### config.mk
export PLATFORM = ihp-sg13g2
export DESIGN_NAME = param_seq_gen
export DESIGN_NICKNAME = d
export VERILOG_FILES = /design/src/rtl/param_seq_gen_pkg.sv /design/src/rtl/param_seq_gen_adder.sv /design/src/rtl/param_seq_gen.sv
export SDC_FILE = /design/constraint.sdc
export NUM_CORES = 1
export LEC_CHECK = 0
export BUFFER_PORTS_ARGS = -buffer_cell sg13g2_buf_4
export CORE_UTILIZATION = 65
export DETAILED_ROUTE_END_ITERATION = 12
export PLACE_DENSITY = 0.87
export RECOVER_POWER = 100
export SLEW_MARGIN = 20
export SYNTH_ARGS = -nofsm -noshare
export SYNTH_HDL_FRONTEND = slang
export SYNTH_SLANG_ARGS = --single-unit
### constraint.sdc
create_clock -name clk -period 7.77 [get_ports clk]
set_input_delay 1.9425 -clock clk [delete_from_list [all_inputs] [get_ports clk]]
set_output_delay 1.9425 -clock clk [all_outputs]
set_load 0.05 [all_outputs]
### src/rtl/param_seq_gen_pkg.sv
// -----------------------------------------------------------------------------
// param_seq_gen_pkg
// Shared encodings for the parametrised sequence generator:
//   mode_e  - sequence selector as seen on the mode port
//   state_e - control FSM states
//   seed constants for the fixed-seed sequences (FIB, LUCAS)
// -----------------------------------------------------------------------------
package param_seq_gen_pkg;

  typedef enum logic [1:0] {
    MODE_FIB    = 2'd0,
    MODE_LUCAS  = 2'd1,
    MODE_ARITH  = 2'd2,
    MODE_GENFIB = 2'd3
  } mode_e;

  typedef enum logic [1:0] {
    ST_IDLE = 2'd0,
    ST_RUN  = 2'd1,
    ST_DONE = 2'd2
  } state_e;

  localparam int unsigned FIB_SEED0   = 0;
  localparam int unsigned FIB_SEED1   = 1;
  localparam int unsigned LUCAS_SEED0 = 2;
  localparam int unsigned LUCAS_SEED1 = 1;

endpackage

### src/rtl/param_seq_gen_adder.sv
// -----------------------------------------------------------------------------
// seq_term_adder
// Produces a candidate term as op_a + op_b, computed one bit wider than the
// datapath so the carry-out is visible, and flags whether the truncated
// sum exceeds the inclusive limit.
// Ports:
//   op_a, op_b  - addends (WIDTH)
//   max_value   - inclusive upper bound (WIDTH)
//   sum         - low WIDTH bits of the sum
//   carry       - carry-out of the WIDTH-bit add
//   exceed      - sum > max_value
// -----------------------------------------------------------------------------
module seq_term_adder #(
  parameter int WIDTH = 32
) (
  input  logic [WIDTH-1:0] op_a,
  input  logic [WIDTH-1:0] op_b,
  input  logic [WIDTH-1:0] max_value,
  output logic [WIDTH-1:0] sum,
  output logic             carry,
  output logic             exceed
);

  logic [WIDTH:0] full_sum;

  assign full_sum = {1'b0, op_a} + {1'b0, op_b};
  assign sum      = full_sum[WIDTH-1:0];
  assign carry    = full_sum[WIDTH];
  assign exceed   = full_sum[WIDTH-1:0] > max_value;

endmodule

### src/rtl/param_seq_gen.sv
// -----------------------------------------------------------------------------
// param_seq_gen
// Emits FIB / LUCAS / ARITH / GENFIB sequences over a valid/ready stream.
// Ports:
//   clk, rst_n         - clock, asynchronous active-low reset
//   start, clear       - launch a run (IDLE/DONE only), synchronous abort
//   mode               - sequence select (see param_seq_gen_pkg::mode_e)
//   seed0, seed1       - GENFIB seeds; ARITH start value and step
//   max_value          - inclusive bound on emitted terms
//   max_terms          - maximum number of terms
//   out_data/valid/ready/last, term_idx - output stream and term index
//   busy, done         - RUN / DONE state indication
//   overflow           - run ended because the next term carried out
//   term_count         - terms transferred in the last run
//
// Datapath: cur_q is the term on out_data, nxt_q the term that follows it.
// The carry and exceed flags of nxt_q are registered alongside it, so out_last
// is a function of registers only and holds still during a stall. The adder
// builds nxt_q: at launch it forms the second term, in RUN the one after nxt_q.
// -----------------------------------------------------------------------------
module param_seq_gen #(
  parameter int WIDTH = 32,
  parameter int CNT_W = 16
) (
  input  logic             clk,
  input  logic             rst_n,
  input  logic             start,
  input  logic             clear,
  input  logic [1:0]       mode,
  input  logic [WIDTH-1:0] seed0,
  input  logic [WIDTH-1:0] seed1,
  input  logic [WIDTH-1:0] max_value,
  input  logic [CNT_W-1:0] max_terms,
  output logic [WIDTH-1:0] out_data,
  output logic             out_valid,
  input  logic             out_ready,
  output logic             out_last,
  output logic [CNT_W-1:0] term_idx,
  output logic             busy,
  output logic             done,
  output logic             overflow,
  output logic [CNT_W-1:0] term_count
);

  import param_seq_gen_pkg::*;

  state_e           state_q, state_d;
  mode_e            mode_q;
  mode_e            start_mode;
  logic [WIDTH-1:0] cur_q, nxt_q, step_q, max_value_q;
  logic [CNT_W-1:0] max_terms_q, term_idx_q, term_count_q;
  logic             nxt_carry_q, nxt_exceed_q, overflow_q;

  logic [WIDTH-1:0] first_term, second_term;
  logic             empty_run, launching, transfer, is_last;
  logic [WIDTH-1:0] add_a, add_b, add_limit, add_sum;
  logic             add_carry, add_exceed;

  // ---------------------------------------------------------------------------
  // Launch-time decode from the live inputs
  // ---------------------------------------------------------------------------
  assign start_mode = mode_e'(mode);

  // NOTE: every signal assigned in always_comb gets a default first, so no
  // path leaves it unassigned and no latch is inferred.
  always_comb begin
    first_term  = seed0;
    second_term = seed1;
    case (start_mode)
      MODE_FIB: begin
        first_term  = WIDTH'(FIB_SEED0);
        second_term = WIDTH'(FIB_SEED1);
      end
      MODE_LUCAS: begin
        first_term  = WIDTH'(LUCAS_SEED0);
        second_term = WIDTH'(LUCAS_SEED1);
      end
      default: ;
    endcase
  end

  assign empty_run = (first_term > max_value) || (max_terms == '0);
  assign launching = (state_q != ST_RUN) && start && !clear;
  assign transfer  = (state_q == ST_RUN) && out_ready;
  assign is_last   = (term_idx_q == max_terms_q - CNT_W'(1)) || nxt_carry_q || nxt_exceed_q;

  // ---------------------------------------------------------------------------
  // Adder operand steering. At launch the fib-like modes pass the second seed
  // through (+0) so its exceed flag is computed by the same comparator.
  // ---------------------------------------------------------------------------
  always_comb begin
    add_a     = cur_q;
    add_b     = nxt_q;
    add_limit = max_value_q;
    if (state_q == ST_RUN) begin
      if (mode_q == MODE_ARITH) begin
        add_a = nxt_q;
        add_b = step_q;
      end
    end else begin
      add_limit = max_value;
      if (start_mode == MODE_ARITH) begin
        add_a = seed0;
        add_b = seed1;
      end else begin
        add_a = second_term;
        add_b = '0;
      end
    end
  end

  seq_term_adder #(.WIDTH(WIDTH)) u_adder (
    .op_a      (add_a),
    .op_b      (add_b),
    .max_value (add_limit),
    .sum       (add_sum),
    .carry     (add_carry),
    .exceed    (add_exceed)
  );

  // ---------------------------------------------------------------------------
  // Control FSM
  // ---------------------------------------------------------------------------
  always_comb begin
    state_d = state_q;
    if (clear) begin
      state_d = ST_IDLE;
    end else begin
      case (state_q)
        ST_IDLE, ST_DONE: if (start) state_d = empty_run ? ST_DONE : ST_RUN;
        ST_RUN:           if (transfer && is_last) state_d = ST_DONE;
        default:          state_d = ST_IDLE;
      endcase
    end
  end

  // NOTE: sequential state uses non-blocking assignments so every register
  // samples pre-edge values regardless of statement order.
  always_ff @(posedge clk or negedge rst_n) begin
    if (!rst_n) state_q <= ST_IDLE;
    else        state_q <= state_d;
  end

  // ---------------------------------------------------------------------------
  // Datapath and run statistics
  // ---------------------------------------------------------------------------
  always_ff @(posedge clk or negedge rst_n) begin
    if (!rst_n) begin
      mode_q       <= MODE_FIB;
      cur_q        <= '0;
      nxt_q        <= '0;
      step_q       <= '0;
      max_value_q  <= '0;
      max_terms_q  <= '0;
      nxt_carry_q  <= 1'b0;
      nxt_exceed_q <= 1'b0;
      term_idx_q   <= '0;
      term_count_q <= '0;
      overflow_q   <= 1'b0;
    end else if (clear) begin
      term_idx_q <= '0;
    end else if (launching) begin
      mode_q       <= start_mode;
      max_value_q  <= max_value;
      max_terms_q  <= max_terms;
      step_q       <= seed1;
      cur_q        <= first_term;
      nxt_q        <= add_sum;
      nxt_carry_q  <= add_carry;
      nxt_exceed_q <= add_exceed;
      term_idx_q   <= '0;
      term_count_q <= '0;
      overflow_q   <= 1'b0;
    end else if (transfer) begin
      if (is_last) begin
        // out_data keeps the final term; the run is over.
        term_count_q <= term_idx_q + CNT_W'(1);
        overflow_q   <= nxt_carry_q;
      end else begin
        cur_q        <= nxt_q;
        nxt_q        <= add_sum;
        nxt_carry_q  <= add_carry;
        nxt_exceed_q <= add_exceed;
        term_idx_q   <= term_idx_q + CNT_W'(1);
      end
    end
  end

  assign busy       = (state_q == ST_RUN);
  assign done       = (state_q == ST_DONE);
  assign out_valid  = busy;
  assign out_last   = busy && is_last;
  assign out_data   = cur_q;
  assign term_idx   = term_idx_q;
  assign term_count = term_count_q;
  assign overflow   = overflow_q;

endmodule

==> results.md, run 1 <==
- Status: complete, but fails checks
- Violations in the final reports: fanout limit
- Number of buffers inserted by post-CTS setup repair: 0
- Fraction of power consumed by combinational cells: between 20 and 30%
- Global-route wire length before repair: 105 mm
- Mean cell area of the mapped netlist: between 10 and 15 sq um
- Number of cells produced by synthesis: ~2,000
- Drt total wl: roughly 68 mm
- Routed wirelength normalized by instance count: ~32 um
- Summed instance area of the synthesized netlist: between 0.02 and 0.03 sq mm
- Number of fillers in the final layout: between 1,500 and 2,000
- Final total negative setup slack: 0 ps
- Sort of element at the end of the critical path: register
- Initial antenna violation count: 0
- Number of setup violations in the final report: 0
- Leading cell type in the layout, fill and taps excluded: sg13g2_buf_1
- Core ar.: ~0.042 sq mm
- Maximum number of pins on one net before global-route repair: 17
- Overall die area: just under 0.06 sq mm
- Post-CTS sizing: 0
- CTS buffer count: between 40 and 50
- Startpoint of the most critical register-to-register path: state_q[0]
- Sequential power share: 45.3%
- Share of cells above drive strength 1: 8.18%
- Num ports: around 190
- Maximum clock path buffer count: 3
- Routed length on Metal4: just under 7 mm
- Pre-antenna DRT Iters: 5
- Floorplan die height: about 240 um
- Leakage power: around 950 nW
- Tot GR Track Use: ~15%
- Hold Path Stages: 2
- Hold WC Path Type: register to register
- Worst reg2reg path depth: 22
- Time the final worst path needs with I/O delays and setup: about 5400 ps
- Starting Density: between 60% and 70%
- Half-perimeter wire length of the detailed placement result: approximately 54 mm
- Global-route congestion overflow total: 0
- Synth unique cells: 38
- Final design instance area without fill: approximately 0.030 sq mm
- DRC: 0
- Maximum net fanout on the critical path: 8
- Via count normalized by instance count: 7.33
- Fmax: 184 MHz
- Cell Int Power: 2.60 mW
- Max-slew violations: 0
- RSZ-0062 raised after global routing: false
- Vias after detailed routing: 15,800
- Power density over cell area: 122 mW/mm^2
- Startpoint types: input pin
- Wire length the detailed router placed on Metal2: 32.3 mm
- Final RePlAce weighted congestion: 0.548
- Cell Rows: 54
- Root buf cell: sg13g2_buf_8
- Number of max-fanout violations in the final report: 1
- Hold-fix buffer count after cts: 0
- Flop2flop setup slack: ~3600 ps
- Ys Warns: 1
- Insertion delay of the later-clocked pin in the worst-skew pair: 380 ps
- Overall Power: roughly 3.7 mW
- Clock tree from TritonCTS: done
- WS Path Type: input pin to register
- Clock-pin slew reported for the worst setup and hold paths after clock tree synthesis: 40 ps
- Capture point of the worst reg-to-reg path: nxt_exceed_q
- Slew Limit Headroom: 82.7%
- Leading cell types in the layout, fill and taps excluded: sg13g2_buf_1, sg13g2_mux2_1, sg13g2_o21ai_1
- Count of maximum capacitance violations: 0
- Number of port buffers: around 190
- Number of tap instances: 0
- Wire length on Metal3: between 20 and 30 mm
- Final hold viol count: 0
- Deepest level of the CTS H-tree: 5
- Die width: 242 um
- Via count of the first global-routing pass: ~15,000
- Synth Flop Type: sg13g2_dfrbpq_1
- Hold path startpoint: max_value_q[1]
- Sw Share: 29.6%
- #FFs+latches synth: approximately 180
- Power spent charging and discharging nets: around 1.1 mW
- Final critical-path share of the clock period: 70.0%
- Area used by multi-input combinational logic: ~0.016 sq mm
- Setup Skew: just under 10 ps
- Sequential cell area: between 0.008 and 0.009 sq mm
- Area added between synthesis and finish: 9.01%
- Net count after synthesis: between 2,000 and 2,500
- Tightest Pin Transition: between 400 and 500 ps
- Source of the critical timing path: mode[1]
- Destination of the worst hold path: max_value_q[1]
- Required @ worst endpoint: ~8000 ps
- Worst supply voltage drop on vdd: between 3 and 4 mV
- Signal arrival time at the worst endpoint: about 5700 ps
- DRC violation total after the first TritonRoute iteration: about 1,500
- Clk sink count: roughly 180
- Fin nets: about 2,300
- Sequential fraction of the synthesis area: between 30 and 40%
- Placed Area: between 0.02 and 0.03 sq mm
- Antenna diode instance count: 0
- Post-route antenna net violation count: 0
- Share of power burned in the clock network: about 26%
## kinds of logic after synthesis
kind of cell           synth area share, %
flip-flops                            32.2
XOR/XNOR                              5.43
AND/OR/NAND/NOR                       23.3
AO/OA/AOI/OAI                         16.4
multiplexers                          12.7
buffers and inverters                 9.92
## flip-flops by register name (all words and copies together) (netlist names), 2 cells and up
register     cells
max_terms_q     16
max_value_q     32
mode_q           2
nxt_q           32
out_data        32
state_q          2
step_q          32
term_count      16
term_idx        16
## worst max-delay path, stage by stage
cell	delay [ps]
sg13g2_buf_1	140
sg13g2_buf_1	180
sg13g2_nor2b_1	270
sg13g2_and2_1	270
sg13g2_buf_1	220
sg13g2_a22oi_1	200
sg13g2_xnor2_1	270
sg13g2_nor4_1	170
sg13g2_a221oi_1	340
sg13g2_and4_1	230
sg13g2_nand3_1	190
sg13g2_nand4_1	100
sg13g2_nand4_1	170
sg13g2_a21oi_1	150
sg13g2_buf_1	190
sg13g2_o21ai_1	90
sg13g2_a21o_1	130
sg13g2_a21o_1	130
sg13g2_a221oi_1	150
sg13g2_nor2_1	80
sg13g2_a21oi_2	70
## Yosys cell counts, drive strengths merged (15+ instances only)
cell | count | area [sq um]
nand2b | 33 | 310
nand4 | 41 | 446
nand3 | 101 | 916
a221oi | 23 | 334
mux2 | 195 | 3540
and3 | 15 | 191
a21o | 55 | 700
xnor2 | 81 | 1180
nor3 | 50 | 454
nor2b | 43 | 397
or2 | 21 | 191
and2 | 47 | 426
o21ai | 188 | 1710
xor2 | 23 | 334
nor4 | 35 | 446
a21oi | 119 | 1090
buf | 244 | 2270
nor2 | 135 | 983
inv | 90 | 492
nand2 | 185 | 1350
dfrbpq | 183 | 8960
a22oi | 68 | 738
## how the worst max path moves through the flow
| stage | end | slack [ps] | depth (start not counted) |
|---|---|---|---|
| floorplan | nxt_exceed_q | 3250 | 21 |
| global placement | nxt_exceed_q | 2480 | 19 |
| detailed placement | nxt_exceed_q | 2320 | 20 |
| CTS | nxt_exceed_q | 2630 | 21 |
| global route | nxt_exceed_q | 2110 | 21 |
| finish | nxt_exceed_q | 2330 | 21 |
## stage by stage
step	hold WS (ps)	util [%]	setup WS (ps)	instances
CTS	287	73.3	2630	2151
global placement	272	69.6	2480	2093
detailed placement	280	69.6	2320	2093
floorplan	262	-	3250	2001
finish	289	72.0	2330	2151
global route	300	72.0	2110	2151
## routing by layer
layer / vias up / GRT usage (%) / part of all wire, %
Metal1: 7326 / - / -
Metal2: 7344 / 38.5 / 47
Metal3: 1057 / 22.7 / 42
Metal4: 38 / 1.32 / 10
Metal5: - / 0.101 / 0.46
## cell type report
cell class,count,area share [%]
Timing Repair Buffer,336,10.8
Multi-Input combinational cell,1484,52.9
Clock inverter,9,0.162
Inverter,90,1.62
Sequential cell,183,29.6
Clock buffer,49,4.96
## power by group through the flow
stage | combinational [mW] | clock, mW | sequential (mW)
floorplan | 0.744 | 0 | 1.72
global placement | 1.05 | 0 | 1.67
detailed placement | 1.08 | 0 | 1.68
CTS | 1.09 | 0.941 | 1.67
global route | 1.15 | 0.984 | 1.69
finish | 1.07 | 0.946 | 1.67
(Power assumes the default switching activity.)
==> run 2: changes to the inputs <==
Settings changed: ABC_AREA set to 1, CORE_UTILIZATION 65 to 54, PLACE_DENSITY 0.87 to 0.78.
Clock period 7.77 ns to 4.7 ns, I/O delays scaled along.
==> run 2 against run 1 <==
Net effect: the run still ends with fanout limit unresolved; final cell count is 2.7% lower; first-iteration DRC count is 51% lower; highest routed layer unchanged; largest cell class unchanged; clock skew is 2.0 ps lower.
==> results.md, run 2 <==
- Root buf cell: sg13g2_buf_8
- Leakage power: 1110 nW (+17%)
- Deepest level of the CTS H-tree: 5 (unchanged)
- Half-perimeter wire length of the detailed placement result: 44.8 mm (-17%)
- Sequential fraction of the synthesis area: 38.5% (+6.3 points)
- Number of tap instances: 0 (unchanged)
- Fmax: ~230 MHz
- Overall die area: 0.0589 sq mm (+0.70%)
- Startpoint types: input pin
- Setup Skew: 7.70 ps (-1.96 ps)
- Starting Density: 55.0% (-11 points)
- Maximum clock path buffer count: 3 (unchanged)
- Post-route antenna net violation count: 0 (unchanged)
- Top cells by area in the synthesized netlist: sg13g2_dfrbpq_1, sg13g2_nand2_1, sg13g2_o21ai_1
- Power density over cell area: 259 mW/mm^2 (+110%)
- Final critical-path share of the clock period: 93.2%
- Core utilization of the finished layout: 64.2% (-7.8 points)
- Number of max-fanout violations in the final report: 1 (unchanged)
- WS Path Type: input pin to register
- Max-slew violations: 0 (unchanged)
- Via count normalized by instance count: 6.19 (-16%)
- Wire length the detailed router placed on Metal2: 26.0 mm (-19%)
- Clk sink count: 183 (unchanged)
- Hold WC Path Type: register to register
- Routed wirelength normalized by instance count: 26.0 um (-18%)
- Vias after detailed routing: 12,900 (-18%)
- Leading cell type in the layout, fill and taps excluded: sg13g2_nand2_1
- Summed instance area of the synthesized netlist: 0.0233 sq mm (-16%)
- DRC: 0 (unchanged)
- Signal arrival time at the worst endpoint: 4640 ps (-1060 ps)
- Maximum number of pins on one net before global-route repair: 17 (unchanged)
- DRC violation total after the first TritonRoute iteration: 731 (-51%)
- Number of buffers inserted by post-CTS setup repair: 0 (unchanged)
- Wire length on Metal3: 25.3 mm (-12%)
- Routed length on Metal4: 3.09 mm (-56%)
- Num ports: 188 (unchanged)
- Number of setup violations in the final report: 0 (unchanged)
- Pre-antenna DRT Iters: 4 (-1)
- Crit-path slowest cell: sg13g2_buf_1
- #FFs+latches synth: 183 (unchanged)
- Leading area contributor after synthesis: sg13g2_dfrbpq_1
- Share of cells above drive strength 1: 10.8% (+2.7 points)
- Fin nets: 2,205 (-2.6%)
- Uppermost signal routing layer after detailed routing: Metal5
- Synth unique cells: 35 (-7.9%)
- Number of port buffers: 187 (unchanged)
- RSZ-0062 raised after global routing: false
- Leading cell types in the layout, fill and taps excluded: sg13g2_nand2_1, sg13g2_o21ai_1, sg13g2_buf_1
- Final RePlAce weighted congestion: 0.531 (-3.2%)
- Floorplan die height: 243 um (+0.35%)
- Drt total wl: 54.5 mm (-20%)
- Area added between synthesis and finish: 16.7%
- Global-route wire length before repair: 84.5 mm (-19%)
- Tightest Pin Transition: 409 ps (-25.7 ps)
- Fraction of synthesized cell area taken by the top area cell type: 38.5% (+6.3 points)
- Antenna diode instance count: 0 (unchanged)
- Maximum net fanout on the critical path: 7 (-1)
- Most used cell along the critical path: sg13g2_nand2_2
- Synth Flop Type: sg13g2_dfrbpq_1
- Required @ worst endpoint: 4960 ps (-3070 ps)
- CTS buffer count: 49 (unchanged)
- Tot GR Track Use: 12.1% (-3.1 points)
- Initial antenna violation count: 0 (unchanged)
- Via count of the first global-routing pass: 12,800 (-13%)
- Sort of element at the end of the critical path: register
- Final hold viol count: 0 (unchanged)
- Status: complete, but fails checks
- Number of cells produced by synthesis: 1,801 (-10%)
- Slew Limit Headroom: 83.7% (+1.0 points)
- Global-route congestion overflow total: 0 (unchanged)
- Cell Rows: 54 (unchanged)
- Insertion delay of the later-clocked pin in the worst-skew pair: 380 ps (about the same)
- Count of maximum capacitance violations: 0 (unchanged)
- Core ar.: 0.0423 sq mm (+0.46%)
- Clock-pin slew reported for the worst setup and hold paths after clock tree synthesis: 30 ps (about the same)
- Hold-fix buffer count after cts: 0 (unchanged)
- Time the final worst path needs with I/O delays and setup: around 4400 ps
- Die width: 243 um (+0.35%)
- Most frequently used cell type in the post-synthesis netlist: sg13g2_nand2_1
- Top cells by instance count after synthesis: sg13g2_nand2_1, sg13g2_o21ai_1, sg13g2_inv_1
- Mean cell area of the mapped netlist: 12.9 sq um (-6.9%)
- Ys Warns: 1 (unchanged)
- Worst supply voltage drop on vdd: 4.78 mV (+28%)
- Net count after synthesis: 1,920 (-9.4%)
- Clock tree from TritonCTS: done
- Post-CTS sizing: 0 (unchanged)
- Max stage delay on crit path: 210 ps (-130 ps)
- Final total negative setup slack: 0 ps (unchanged)
- Violations in the final reports: fanout limit
==> run 2: cell count changes in the layout (fill, tap and decap cells not counted), sizes merged, moves of 35 or more <==
cell    change
xnor2      -36
inv       +110
nand2b     +35
a21o       -51
and2       -40
o21ai      +60
nand3      -51
mux2      -131
nand2     +220
==> run 2: area by class of cell <==
cell class | count | area [sq um]
Clock buffer | 49 | 1500
Fill cell | 2252 | 15100
Clock inverter | 9 | 49.0
Inverter | 200 | 1110
Sequential cell | 183 | 8960
Multi-Input combinational cell | 1315 | 12300
Timing Repair Buffer | 337 | 3290
==> run 2: cells by family (layout without fill, tap and decap cells) <==
logic type                after synthesis  count (layout)  synth area share (%)
and+or+nand+nor                       772             772                  26.9
AOI/OAI and AO/OA                     424             424                  17.2
buffers and inverters                 303             595                  8.98
DFF                                   183             183                  38.5
muxes                                  64              64                  4.99
xor gates and xnor gates               55              55                  3.43
==> run 2: where the power goes <==
part | internal, mW | switching, mW
Clock | 1.02 | 0.513
Sequential | 2.80 | 0.221
Combinational | 0.892 | 1.60
Total | 4.70 | 2.33
==> run 2: worst paths after layout <==
check                      cells after the start  slack [ps]        endpoint        start
max                                           43         320    nxt_exceed_q      mode[1]
min                                            2         290        overflow  nxt_carry_q
max reg2reg                                   46         660    nxt_exceed_q   state_q[0]
min reg2reg                                    2         290        overflow  nxt_carry_q
max in group asynchronous                      5        2500  term_count[15]        rst_n
min in group asynchronous                      1        1210     out_data[1]        rst_n
==> run 2: critical path, delay by kind of cell <==
kind / cells / cell delay (ps)
simple gates: 38 / 2800
buf+inv: 3 / 360
xor+xnor: 1 / 150
compound gates: 1 / 150
==> run 2: metal layers <==
metal | track usage [%] | vias up
Metal1 | - | 6608
Metal2 | 28.0 | 5891
Metal4 | 0.793 | 8
Metal5 | 0 | -
Metal3 | 20.3 | 441
==> run 2: metrics by stage <==
| step | setup slack, ps | total power, mW | std cells | cell area (sq um) | hold WS [ps] |
|---|---|---|---|---|---|
| 2_1_floorplan | 556 | 4.86 | 1801 | 23300 | 266 |
| 3_3_place_gp | 236 | 5.52 | 2035 | 26100 | 277 |
| 3_5_place_dp | 30.8 | 5.58 | 2035 | 26100 | 280 |
| 4_1_cts | 193 | 7.12 | 2093 | 27700 | 289 |
| 5_1_grt | 23.7 | 7.40 | 2093 | 27200 | 300 |
| 6_report | 318 | 7.04 | 2093 | 27200 | 287 |
==> run 3: changes to the inputs <==
Settings changed: CORE_ASPECT_RATIO set to 1.25.
==> run 3 against run 2 <==
Net effect: clock power about the same; sequential cell count unchanged; the run still ends with fanout limit unresolved; utilization fell by 0.52 points; largest power group unchanged; critical endpoint unchanged; die area up 0.15%; total power grew 0.32%; sequential power is essentially flat; hold slack better by 0.76 ps.
==> results.md, run 3 (synthesized netlist as in run 2, its figures left out) <==
- Destination of the worst hold path: step_q[12]
- Half-perimeter wire length of the detailed placement result: 44.8 mm (-0.11%)
- Final worst slack: 367 ps (+48.8 ps)
- Number of max-fanout violations in the final report: 1 (unchanged)
- Initial antenna violation count: 0 (unchanged)
- DRC violation total after the first TritonRoute iteration: 940 (+29%)
- Final RePlAce weighted congestion: 0.510 (-3.9%)
- Violations in the final reports: fanout limit
- Deepest level of the CTS H-tree: 5 (unchanged)
- Signal arrival time at the worst endpoint: 4600 ps (-40 ps)
- Post-Place Setup Slack: 74.1 ps (+43.3 ps)
- Max-slew violations: 0 (unchanged)
- Starting Density: 54.5% (-0.51 points)
- Wire length on Metal3: 22.8 mm (-10%)
- Crit-path slowest cell: sg13g2_o21ai_1
- Worst reg2reg path depth: 48 (+4.3%)
- Hold Path Stages: 2 (unchanged)
- Via count normalized by instance count: 6.39 (+3.3%)
- Slew Limit Headroom: 81.4% (-2.3 points)
- Number of tap instances: 0 (unchanged)
- Routed length on Metal4: 3.88 mm (+26%)
- Antenna diode instance count: 0 (unchanged)
- Fin nets: 2,207 (+0.091%)
- Final hold viol count: 0 (unchanged)
- Share of cells above drive strength 1: 11.0% (+0.13 points)
- Required @ worst endpoint: 4970 ps (about the same)
- Routed wirelength normalized by instance count: 26.4 um (+1.3%)
- Wire length the detailed router placed on Metal2: 28.5 mm (+9.5%)
- Startpoint of the most critical register-to-register path: state_q[0]
- Maximum number of pins on one net before global-route repair: 17 (unchanged)
- Status: complete, but fails checks
- CTS buffer count: 49 (unchanged)
- Startpoint types: input pin
- Final design instance area without fill: 0.0272 sq mm (+0.11%)
- Clock-pin slew reported for the worst setup and hold paths after clock tree synthesis: 30 ps (about the same)
- Final total negative setup slack: 0 ps (unchanged)
- Time the final worst path needs with I/O delays and setup: 4330 ps (-48.8 ps)
- Tightest Pin Transition: 466 ps (+56.8 ps)
- Global-route congestion overflow total: 0 (unchanged)
- Root buf cell: sg13g2_buf_8
- Leakage power: 1130 nW (+1.8%)
- Global-route wire length before repair: 85.4 mm (+1.0%)
- Die width: 221 um (-9.0%)
- Number of setup violations in the final report: 0 (unchanged)
- Flop2flop setup slack: 630 ps (-30 ps)
- Maximum net fanout on the critical path: 8 (+1)
- Drt total wl: 55.2 mm (+1.4%)
- Fmax: 231 MHz (+1.1%)
- Max stage delay on crit path: 180 ps (-30 ps)
- Power density over cell area: 260 mW/mm^2 (+0.21%)
- Sort of element at the end of the critical path: register
- Hold path startpoint: step_q[12]
- Clk sink count: 183 (unchanged)
- Capture point of the worst reg-to-reg path: nxt_exceed_q
- Num ports: 188 (unchanged)
- Setup Skew: 34.7 ps (+27.0 ps)
- Hold-fix buffer count after cts: 0 (unchanged)
- Area added between synthesis and finish: 16.8%
- Leading cell type in the layout, fill and taps excluded: sg13g2_nand2_1
- Pre-antenna DRT Iters: 5 (+1)
- Sw Share: 33.3% (+0.17 points)
- Leading cell types in the layout, fill and taps excluded: sg13g2_nand2_1, sg13g2_o21ai_1, sg13g2_buf_1
- Vias after detailed routing: 13,400 (+3.4%)
- Placed Area: 0.0261 sq mm (about the same)
- Hold WC Path Type: register to register
- Cell Int Power: 4.71 mW (about the same)
- Cell Rows: 61 (+13%)
- Floorplan die height: 267 um (+10%)
- Clock tree from TritonCTS: done
- Post-route antenna net violation count: 0 (unchanged)
- Overall die area: 0.0590 sq mm (+0.15%)
- Power spent charging and discharging nets: 2.35 mW (+0.84%)
- Overall Power: 7.06 mW (+0.32%)
- WS Path Type: input pin to register
- DRC: 0 (unchanged)
- Maximum clock path buffer count: 3 (unchanged)
- Insertion delay of the later-clocked pin in the worst-skew pair: 390 ps (about the same)
- Worst supply voltage drop on vdd: 9.81 mV (+110%)
- Sequential power share: 42.7% (-0.2 points)
- Tot GR Track Use: 12.2% (+0.071 points)
- Count of maximum capacitance violations: 0 (unchanged)
- Share of power burned in the clock network: 21.9% (+0.2 points)
- Fraction of power consumed by combinational cells: 35.4% (about the same)
- Final critical-path share of the clock period: 92.2% (-1.0 points)
- Number of port buffers: 187 (unchanged)
- Via count of the first global-routing pass: 12,800 (+0.0078%)
- Core ar.: 0.0427 sq mm (+0.93%)
## run 3: timing repair
item                                    in CTS  in global routing
resized for setup                            0                  5
endpoints found under the setup margin       0                  1
setup buffers                                0                  0
## run 3: power groups by stage
stage	registers [mW]	logic (mW)	clock network [mW]
final	3.02	2.50	1.54
after CTS	3.02	2.57	1.54
after global placement	3.03	2.50	0
after global routing	3.06	2.75	1.62
after floorplan	3.18	1.68	0
after detailed placement	3.04	2.55	0
## run 3: metrics by stage
stage | util [%] | instances | hold WS (ps)
5_1_grt | 63.7 | 2095 | 275
4_1_cts | 64.8 | 2095 | 291
6_report | 63.7 | 2095 | 287
3_5_place_dp | 61.2 | 2037 | 283
3_3_place_gp | 61.2 | 2037 | 278
2_1_floorplan | - | 1801 | 266
## run 3: how the worst max path moves through the flow
stage                    from      endpoint  slack (ps)  depth (start not counted)
2_1_floorplan         mode[0]  nxt_exceed_q         560                         46
4_1_cts        max_terms_q[1]      out_last         120                         27
3_3_place_gp          mode[0]  nxt_exceed_q         240                         48
6_report              mode[0]  nxt_exceed_q         370                         48
5_1_grt        max_terms_q[1]      out_last         -10                         27
3_5_place_dp          mode[0]  nxt_exceed_q          70                         48
## run 3: area by class of cell
cell class              instances  area [sq um]
clock inverters                 9          49.0
repair buffers                339          3330
clock buffers                  49          1500
inverters                     200          1110
fillers                      2302         15500
flip-flops and latches        183          8960
multi-input cells            1315         12300
## run 3: per-layer routing
metal / global-route usage [%] / share of wire (%)
Metal2: 31.4 / 52
Metal3: 17.9 / 41
Metal4: 0.699 / 7.0
Metal5: 0 / 0.034
## run 3: worst max-delay path: cells and delay by family
| family | cells | cell delay (ps) |
|---|---|---|
| AND/OR/NAND/NOR | 45 | 3090 |
| buffers and inverters | 2 | 140 |
| AO/OA/AOI/OAI | 1 | 180 |
